**src/rtl/sr_latch_ctrl.sv**
```systemverilog
// ---------------------------------------------------------------------------
// sr_latch_ctrl
//
// Shares one external SR latch among N_REQ requesters. Set/clear requests are
// arbitrated round-robin. The winner receives a one-cycle grant. When the
// request changes the latch, the controller drives a fixed-width S or R pulse.
// A guard gap with S=R=0 follows. At the end of the gap the latch Q feedback is
// compared with the shadow of the expected latch state.
//
// After reset, an INIT pulse on R forces the latch to a known 0. The same gap
// and check follow it.
//
// Ports
//   clk       in   1      system clock, rising edge
//   rst_n     in   1      asynchronous, active-low reset
//   set_req   in   N_REQ  level request: drive latch to 1 (held until granted)
//   clr_req   in   N_REQ  level request: drive latch to 0 (held until granted)
//   latch_q   in   1      Q feedback from the SR latch
//   err_clr   in   1      synchronous clear of err
//   grant     out  N_REQ  one-hot, one-cycle acceptance pulse
//   busy      out  1      high while in INIT/PULSE/GAP (no arbitration)
//   S         out  1      latch set drive (registered)
//   R         out  1      latch reset drive (registered)
//   q_shadow  out  1      expected latch state
//   err       out  1      sticky: latch_q disagreed with q_shadow at a check
// ---------------------------------------------------------------------------
module sr_latch_ctrl #(
  parameter int N_REQ   = 4,
  parameter int PULSE_W = 2,
  parameter int GAP_W   = 1
) (
  input  logic             clk,
  input  logic             rst_n,
  input  logic [N_REQ-1:0] set_req,
  input  logic [N_REQ-1:0] clr_req,
  input  logic             latch_q,
  input  logic             err_clr,
  output logic [N_REQ-1:0] grant,
  output logic             busy,
  output logic             S,
  output logic             R,
  output logic             q_shadow,
  output logic             err
);

  localparam int PTR_W = (N_REQ > 1) ? $clog2(N_REQ) : 1;
  localparam int MAX_W = (PULSE_W > GAP_W) ? PULSE_W : GAP_W;
  localparam int CNT_W = $clog2(MAX_W + 1);

  typedef enum logic [1:0] {
    ST_INIT,
    ST_IDLE,
    ST_PULSE,
    ST_GAP
  } state_t;

  state_t           r_state;
  logic [CNT_W-1:0] r_cnt;
  logic [PTR_W-1:0] r_rr_ptr;
  logic [N_REQ-1:0] r_grant;
  logic             r_busy;
  logic             r_s;
  logic             r_r;
  logic             r_q_shadow;
  logic             r_err;

  logic [N_REQ-1:0] w_eligible;
  logic             w_found;
  logic [PTR_W-1:0] w_win_idx;
  logic [PTR_W-1:0] w_next_ptr;
  logic [N_REQ-1:0] w_win_onehot;
  logic             w_target;
  logic             w_check_pt;
  logic             w_mismatch;

  assign w_eligible = set_req | clr_req;

  // Round-robin search. Scan from r_rr_ptr upward and wrap. The first
  // requester with either request raised wins.
  always_comb begin : p_arb
    int idx;
    idx       = 0;
    w_found   = 1'b0;
    w_win_idx = '0;
    for (int k = 0; k < N_REQ; k++) begin
      idx = int'(r_rr_ptr) + k;
      if (idx >= N_REQ) idx = idx - N_REQ;
      if (!w_found && w_eligible[PTR_W'(idx)]) begin
        w_found   = 1'b1;
        w_win_idx = PTR_W'(idx);
      end
    end
  end

  // A clear request beats a set request from the same requester.
  assign w_target     = ~clr_req[w_win_idx];
  assign w_win_onehot = N_REQ'(1) << w_win_idx;
  assign w_next_ptr   = (w_win_idx == PTR_W'(N_REQ - 1)) ? '0 : w_win_idx + 1'b1;

  // The Q check happens only on the final edge of the guard gap.
  assign w_check_pt = (r_state == ST_GAP) && (r_cnt == CNT_W'(GAP_W - 1));
  assign w_mismatch = w_check_pt && (latch_q != r_q_shadow);

  // Controller FSM. S and R are only ever raised one at a time. Every exit
  // from a pulse passes through GAP, so the latch always sees the guard gap.
  always_ff @(posedge clk or negedge rst_n) begin
    if (!rst_n) begin
      r_state    <= ST_INIT;
      r_cnt      <= '0;
      r_rr_ptr   <= '0;
      r_grant    <= '0;
      r_busy     <= 1'b1;
      r_s        <= 1'b0;
      r_r        <= 1'b0;
      r_q_shadow <= 1'b0;
      r_err      <= 1'b0;
    end else begin
      r_grant <= '0;
      case (r_state)
        // Hold R for PULSE_W cycles. r_cnt counts the R-high cycles already
        // issued.
        ST_INIT: begin
          if (r_cnt == CNT_W'(PULSE_W)) begin
            r_r     <= 1'b0;
            r_cnt   <= '0;
            r_state <= ST_GAP;
          end else begin
            r_r   <= 1'b1;
            r_cnt <= r_cnt + 1'b1;
          end
        end
        // A redundant request still gets its grant, but the latch is left
        // untouched.
        ST_IDLE: begin
          if (w_found) begin
            r_grant  <= w_win_onehot;
            r_rr_ptr <= w_next_ptr;
            if (w_target != r_q_shadow) begin
              r_q_shadow <= w_target;
              r_s        <= w_target;
              r_r        <= ~w_target;
              r_busy     <= 1'b1;
              r_cnt      <= '0;
              r_state    <= ST_PULSE;
            end
          end
        end
        ST_PULSE: begin
          if (r_cnt == CNT_W'(PULSE_W - 1)) begin
            r_s     <= 1'b0;
            r_r     <= 1'b0;
            r_cnt   <= '0;
            r_state <= ST_GAP;
          end else begin
            r_cnt <= r_cnt + 1'b1;
          end
        end
        ST_GAP: begin
          if (w_check_pt) begin
            r_busy  <= 1'b0;
            r_cnt   <= '0;
            r_state <= ST_IDLE;
          end else begin
            r_cnt <= r_cnt + 1'b1;
          end
        end
        default: begin
          r_state <= ST_INIT;
        end
      endcase

      // A mismatch in the same cycle as err_clr leaves err set.
      if (w_mismatch) begin
        r_err <= 1'b1;
      end else if (err_clr) begin
        r_err <= 1'b0;
      end
    end
  end

  assign grant    = r_grant;
  assign busy     = r_busy;
  assign S        = r_s;
  assign R        = r_r;
  assign q_shadow = r_q_shadow;
  assign err      = r_err;

endmodule

```
**config.mk**
```make
export PLATFORM = asap7
export DESIGN_NAME = sr_latch_ctrl
export DESIGN_NICKNAME = d
export VERILOG_FILES = /design/src/rtl/sr_latch_ctrl.sv
export SDC_FILE = /design/constraint.sdc
export NUM_CORES = 1
export LEC_CHECK = 0
export ABC_AREA = 1
export BUFFER_PORTS_ARGS = -buffer_cell BUFx2_ASAP7_75t_R
export CAP_MARGIN = 5
export CORE_AREA = 1.5 1.5 7.6 7.8
export CORNER = WC
export CTS_BUF_LIST = BUFx8_ASAP7_75t_R
export CTS_CLUSTER_DIAMETER = 30
export DETAILED_ROUTE_END_ITERATION = 16
export DIE_AREA = 0 0 9.1 9.3
export GPL_TIMING_DRIVEN = 0
export PLACE_DENSITY = 0.78
export SYNTH_ARGS = -nofsm -noshare
export SYNTH_HDL_FRONTEND = slang
export SYNTH_SLANG_ARGS = --single-unit
```
**constraint.sdc**
```tcl
# times in ps, capacitances in fF
create_clock -name clk -period 650 [get_ports clk]
set_input_delay 65 -clock clk [delete_from_list [all_inputs] [get_ports clk]]
set_output_delay 65 -clock clk [all_outputs]
set_load 2 [all_outputs]
```
Word level (Yosys, flattened, before mapping)
Index checks and enable logic that the tools add are counted.

Flip-flop bits (word level): 15.

Add/subtract/negate cells: 9. Magnitude comparators: 9. Eq/ne operators: 13. Shift operators: 1. Muxes and demuxes: 55. Bitwise gates (word level): 2. Reductions and logical operators: 21.

Operators by type and width (number): 2-bit two-way mux (19); 1-bit two-way mux (24); 2-bit by 4-bit less-than comparator with 1-bit output, second input constant (4); 2-bit one-hot mux with 4 select lines (2); 4-bit AND reduction (3); 1-bit binary-select mux with 2-bit select (5); 2-bit inequality test, second input constant (5); 3-bit >= comparator, second input constant (3); 2-bit == test, second input constant (4); 4-bit two-way mux (2); 2-bit by 1-bit subtractor with 2-bit output, second input constant (4); 2-bit by 2-bit adder with 3-bit output, second input constant (2); 2-bit nonzero test (3); 1-bit logical AND (5); 5-bit AND reduction (1); 2-bit by 1-bit adder with 2-bit output, second input constant (2); 2-bit by 1-bit == test with 1-bit output, second input constant (2); 2-bit logical NOT (2); 4-bit OR (1); 1-bit one-hot mux with 2 select lines (2); 2-bit AND reduction (2); 1-bit by 2-bit left shift with 4-bit output, first input constant (1); 2-bit by 1-bit adder with 3-bit output, second input constant (1); 2-bit by 3-bit >= comparator with 1-bit output, second input constant (1); 7 further kinds (10).

Logic depth before layout (Yosys ltp)
Gate-level depths: netlist of the first run.

Word-level depth: 22. Mapped depth: 16. Mapped depth without buffers: 15.

Least setup slack after synthesis of the first run
Ideal clock, no wire load.

Kind: reg-to-reg. Start: reg r_rr_ptr[1]. End: reg r_cnt[0]. Data arrival time: 539.1 ps. Required time: 614.9 ps. Setup slack: 75.9 ps. Stages on the path, launching flop included: 13. Buffers on the path: 0. Period minus slack after synthesis: 574.1 ps. Path through: DFFASRHQNx1 XOR2x2 AOI21x1 INVx1 NAND2x2 OAI21x1 OAI21x1 NAND2x1 AOI21x1 OAI21x1 AOI21x1 OR3x1 NAND2x2.

Word-level cells in the longest chain between the ends: 21. Elaborated cells on any way between the ends: 48. Classes of those cells: 7 x add/sub; 4 x order compare; 3 x eq/ne; 26 x mux; 1 x bitwise; 7 x reduce/logical.

Ends and longest elaborated chain: from (decl) (RTL line 59) `logic [PTR_W-1:0] r_rr_ptr;`; from (signal assigned) (RTL line 137) `r_rr_ptr <= w_next_ptr;`; branches (longest 20 deep; another with 2-bit by 1-bit adder with 3-bit output); 2-bit AND reduction (no source line) (*); to (signal assigned) (RTL line 129) `r_cnt <= r_cnt + 1'b1;`; to (signal assigned) (RTL line 155) `r_cnt <= r_cnt + 1'b1;`; to (signal assigned) (RTL line 164) `r_cnt <= r_cnt + 1'b1;`; to (decl) (RTL line 58) `logic [CNT_W-1:0] r_cnt;`.

Mark *: on every way between the ends. The select of a mux whose other input is x is not followed. A chain may end at the register's enable or synchronous reset.

Worst setup path in the final report of the first run
Ends and elaborated chain as after synthesis.

==> impl_metrics.tcl, run 1 <==
set metrics [dict create \
    worstSkewPairLatency_ps 62 \
    setup_viol_count_final 0 \
    cts.hold.buffers_added 0 \
    viasPerCell 6.09 \
    cts_tree "built" \
    gp_congestion 0.533 \
    critPathMaxFanout 6 \
    chipWidth_um 9.10 \
    worstPathRequired_ps 683 \
    syn_inst 178 \
    cts_htree_levels 1 \
    fin_skew_ps 2.17 \
    grt_setup_unrepaired "no" \
    min_period_ps 618 \
    num_vias 1584 \
    layout_setup_ws_ps 31.9 \
    worstPathArrival_ps 651 \
    cts_resized 0 \
    clkTransAtPathRegs_ps 20 \
    synth_area_um2 21.1 \
    critPathLaunchType "flop" \
    area_delta_synth_final_pct 18.7 \
    drt-pass1-iter-count 2 \
    routedWlPerCell_um 1.47 \
    wl_um 382 \
    ys.warnings.count 1 \
    cts_root_buf "BUFx8" \
    fin_crit_sh 0.951 \
    final_common_cell "INVx1" \
    std_cell_rows 22 \
    n_antenna_cell 0 \
    ff2ff_setup_slack_ps 32 \
    drc 0 \
    final_cell_mix "35 x INVx1, 22 x OAI21x1, 21 x NOR2x1, 21 x BUFx2, 19 x AOI21x1" \
    synth-seq-cells 15 \
    slew_headroom 0.687 \
    io_pins 21 \
    final_antenna_net_count 0 \
    max-cap-violations 0 \
    final-hold-violation-count 0 \
    numCtsBuffers 3 \
    ys_types 26 \
    tns_ps 0 \
    postSynthAreaPerCell_um2 0.118 \
    gr-total-overflow 0 \
    seq_area_um2 5.69 \
    hold_path.class "in2async" \
    first_global_vias 1516 \
    use_m3 0.116 \
    crit_path_end_kind "flop" \
    cts.sinks 15 \
    ys_seq_area_frac 0.270 \
    synth_ff_type "DFFASRHQNx1" \
    grt_pass1_wl_um 641 \
    die_area_um2 84.6 \
    path_class "reg2reg" \
    place_hpwl_um 333 \
    grt.total_usage 0.0573 \
    outcome "finished clean" \
    cts_setup_buffers 0 \
    io_buffers 20 \
    drt_iter0_drc 9 \
    grtUsagem2 0.129 \
    multiInputGateArea_um2 13.1 \
    grt.busiest_layer "M2" \
    start_util 0.587 \
    drv_slew 0 \
    fmax_mhz 1620 \
    coreArea_um2 35.9 \
    dieHeight_um 9.30 \
    fillers 182 \
    tightest_slew_ps 100 \
    nets 229 \
    drive_gt1_frac 0.231 \
    async_flop_share 1.00 \
    grt_max_degree 16 \
    dp_slack_ps 35.2 \
    clockBufferDepth 2 \
    grtUsagem4 0.0155 \
    utilization 0.696 \
]
## Yosys cell counts (all sizes together), types with 3 or more instances
cell type  number  share of area
OA21            4          0.019
NAND2          19          0.093
AOI21          19           0.11
NOR2           24           0.11
NAND3           7          0.053
INV            38          0.082
OAI21          22           0.12
AND2            3          0.012
AND3            6          0.025
AO21            9          0.038
DFFASRHQN      15           0.27
BUF             3          0.023
## cells by family after synthesis
kind of cell	synth area share
simple gates	0.304
flops	0.270
other cells	0.00207
xor+xnor	0.0228
compound gates	0.296
buf+inv	0.105
## metal layers
metal / routed length, um / vias to the layer above
M1: - / 627
M2: 139 / 846
M3: 197 / 91
M4: 29 / 20
M5: 16 / 0
M6: 0 / 0
M7: 0 / -
## state kept, by name, indices dropped and copies added, names as in the netlist
| register | cells |
|---|---|
| R | 1 |
| S | 1 |
| busy | 1 |
| err | 1 |
| grant | 4 |
| q_shadow | 1 |
| r_cnt | 2 |
| r_rr_ptr | 2 |
| r_state | 2 |
## layout make-up
| class | instances | share of cell area |
|---|---|---|
| buffer | 3 | 0.0192 |
| tap | 44 | 0.0513 |
| tie | 15 | 0.0262 |
| multi-input combinational | 121 | 0.525 |
| clock buffer | 3 | 0.0210 |
| inverter | 38 | 0.0693 |
| sequential | 15 | 0.227 |
| timing repair buffer | 20 | 0.0583 |
| clock inverter | 1 | 0.00233 |
## critical path, stage by stage (launching register included)
cell	delay, ps
DFFASRHQNx1	125
XOR2x2	81
AOI21x1	20
INVx1	25
NAND2x2	23
OAI21x1	50
OAI21x1	59
NAND2x1	33
AOI21x1	30
OAI21x1	33
AOI21x1	31
OR3x1	57
NAND2x2	19
## stage by stage
step	std cells	hold slack [ps]	cell area [um2]
2_1_floorplan	192	22.2	21.7
3_3_place_gp	256	82.7	24.4
3_5_place_dp	256	83.9	24.4
4_1_cts	260	13.1	25.0
5_1_grt	260	14.7	25.0
6_report	260	11.5	25.0
## final timing paths
path | startpoint | end | cells past startpoint
min in group clk | err_clr | err | 3
max reg2reg | r_rr_ptr[1] | r_cnt[0] | 12
min | rst_n | S | 1
min reg2reg | busy | busy | 1
max | r_rr_ptr[1] | r_cnt[0] | 12
max in group asynchronous | rst_n | busy | 1
Power of run 1 is not shown: default switching activity piles up to over one toggle a cycle in this logic, so the estimate is an artifact.
==> run 2: changes to the inputs <==
--- a/config.mk
+++ b/config.mk
@@ -8,12 +8,14 @@
 export ABC_AREA = 1
 export BUFFER_PORTS_ARGS = -buffer_cell BUFx2_ASAP7_75t_R
 export CAP_MARGIN = 5
-export CORE_AREA = 1.5 1.5 7.6 7.8
+export CELL_PAD_IN_SITES_DETAIL_PLACEMENT = 0
+export CELL_PAD_IN_SITES_GLOBAL_PLACEMENT = 1
+export CORE_AREA = 1.5 1.5 8.4 8.6
 export CORNER = WC
 export CTS_BUF_LIST = BUFx8_ASAP7_75t_R
 export CTS_CLUSTER_DIAMETER = 30
 export DETAILED_ROUTE_END_ITERATION = 16
-export DIE_AREA = 0 0 9.1 9.3
+export DIE_AREA = 0 0 9.9 10.1
 export GPL_TIMING_DRIVEN = 0
 export PLACE_DENSITY = 0.78
 export SYNTH_ARGS = -nofsm -noshare
==> run 2 against run 1 <==
Net effect: count of clock-buffer cells in the layout stayed put; register-to-register slack worse by 2 ps; flip-flop and latch count stayed put; setup slack worse by 2.2 ps; critical path depth stayed put; maximum frequency is 0.36% lower; die area is 18% higher; largest cell class unchanged; critical endpoint unchanged; non-clock buffer count stayed put; routed wire length is 3.7% higher; global-route usage is 0.66 points lower; first-iteration DRC count is 22% higher; sequential share of layout area is 0.16 points lower.
==> impl_metrics.tcl, run 2 (same netlist as run 1, synthesis figures left out) <==
set metrics [dict create \
    place_hpwl_um 345 \
    cpPeakStageDelay_ps 131 \
    max-cap-violations 0 \
    clockBufferDepth 2 \
    tns_ps 0 \
    die_area_um2 100 \
    cts.sinks 15 \
    whs_ps 12.6 \
    coreArea_um2 46.3 \
    area_delta_synth_final_pct 19.5 \
    final-hold-violation-count 0 \
    clkTransAtPathRegs_ps 20 \
    nets 229 \
    critPathMaxFanout 6 \
    tightest_slew_ps 107 \
    largest_reg_flops 4 \
    start_util 0.455 \
    outcome "finished clean" \
    crit_path_end_kind "flop" \
    cp_cell_sequence "XOR2x2 -> AOI21x1 -> INVx1 -> NAND2x2 -> OAI21x1 -> OAI21x1 -> NAND2x1 -> AOI21x1 -> OAI21x1 -> AOI21x1 -> OR3x1 -> NAND2x2" \
    worstPathRequired_ps 684 \
    first_global_vias 1518 \
    io_pins 21 \
    num_vias 1558 \
    utilization 0.544 \
    slew_headroom 0.666 \
    chipWidth_um 9.90 \
    numCtsBuffers 3 \
    cts_resized 0 \
    grt_max_degree 16 \
    wl_m2_um 161 \
    critPathLaunchType "flop" \
    grt_setup_unrepaired "no" \
    setup_viol_count_final 0 \
    drive_gt1_frac 0.231 \
    hold_path.class "in2async" \
    worstSkewPairLatency_ps 62 \
    fmax_mhz 1610 \
    routedWlPerCell_um 1.49 \
    cts_setup_buffers 0 \
    io_buffers 20 \
    path_class "reg2reg" \
    wl_um 396 \
    fin_skew_ps 2.29 \
    grt.total_usage 0.0507 \
    critPathSlowestCell "DFFASRHQNx1" \
    gr-total-overflow 0 \
    final_common_cell "INVx1" \
    viasPerCell 5.86 \
    drv_slew 0 \
    worstPathArrival_ps 654 \
    cts.hold.buffers_added 0 \
    dieHeight_um 10.1 \
    drc 0 \
    wl_m3_um 197 \
    cts_htree_levels 1 \
    final_antenna_net_count 0 \
    gp_congestion 0.519 \
    drt-pass1-iter-count 2 \
    final_cell_mix "35 x INVx1, 22 x OAI21x1, 21 x NOR2x1, 21 x BUFx2, 19 x AOI21x1" \
    drt_iter0_drc 11 \
    fin_crit_sh 0.954 \
    cts_tree "built" \
    min_period_ps 620 \
    m4_length_um 24 \
    n_antenna_cell 0 \
    fillers 248 \
    grt_pass1_wl_um 665 \
    cts_root_buf "BUFx8" \
    std_cell_rows 25 \
]
## run 2: cell counts in the layout (fill, tap and decap cells not counted)
No cell type changed its count.
## run 2: area by class of cell
type	count	area, um2	area share
clock buffers	3	0.525	0.0208
clock inverters	1	0.0583	0.00231
plain buffers	3	0.481	0.0191
multi-input cells	121	13.1	0.521
well taps	50	1.46	0.0579
repair buffers	20	1.46	0.0579
inverters	38	1.74	0.0689
flip-flops and latches	15	5.69	0.226
tie cells	15	0.656	0.0260
## run 2: worst max-delay path: cells and delay by family (launching register included)
kind	cells	cell delay [ps]
AO/OA/AOI/OAI	6	222
flip-flops	1	131
AND/OR/NAND/NOR	4	130
XOR/XNOR	1	81
buffers and inverters	1	25
## run 2: metal layers
layer / vias up / GRT usage / share of wire
M1: 627 / - / -
M2: 846 / 0.115 / 0.41
M3: 67 / 0.102 / 0.50
M4: 18 / 0.0157 / 0.061
M5: 0 / 0.0128 / 0.033
M6: 0 / 0 / 0
M7: - / 0 / 0
## run 2: final timing paths
kind                             startpoint  endpoint  slack (ps)  cells after the start
max in group asynchronous             rst_n      busy         581                      1
worst max-delay path            r_rr_ptr[1]  r_cnt[0]          30                     12
min in group clk                    err_clr       err          40                      3
worst min-delay path                  rst_n       err          13                      1
worst max register to register  r_rr_ptr[1]  r_cnt[0]          30                     12
worst min register to register         busy      busy          84                      1
## run 2: metrics by stage
stage	instance area [um2]	setup WS, ps	std cells
2_1_floorplan	21.7	75.9	192
3_3_place_gp	24.6	34.9	262
3_5_place_dp	24.6	31.6	262
4_1_cts	25.2	30.8	266
5_1_grt	25.2	3.15	266
6_report	25.2	29.6	266
Power of run 2 is left out for the same reason.
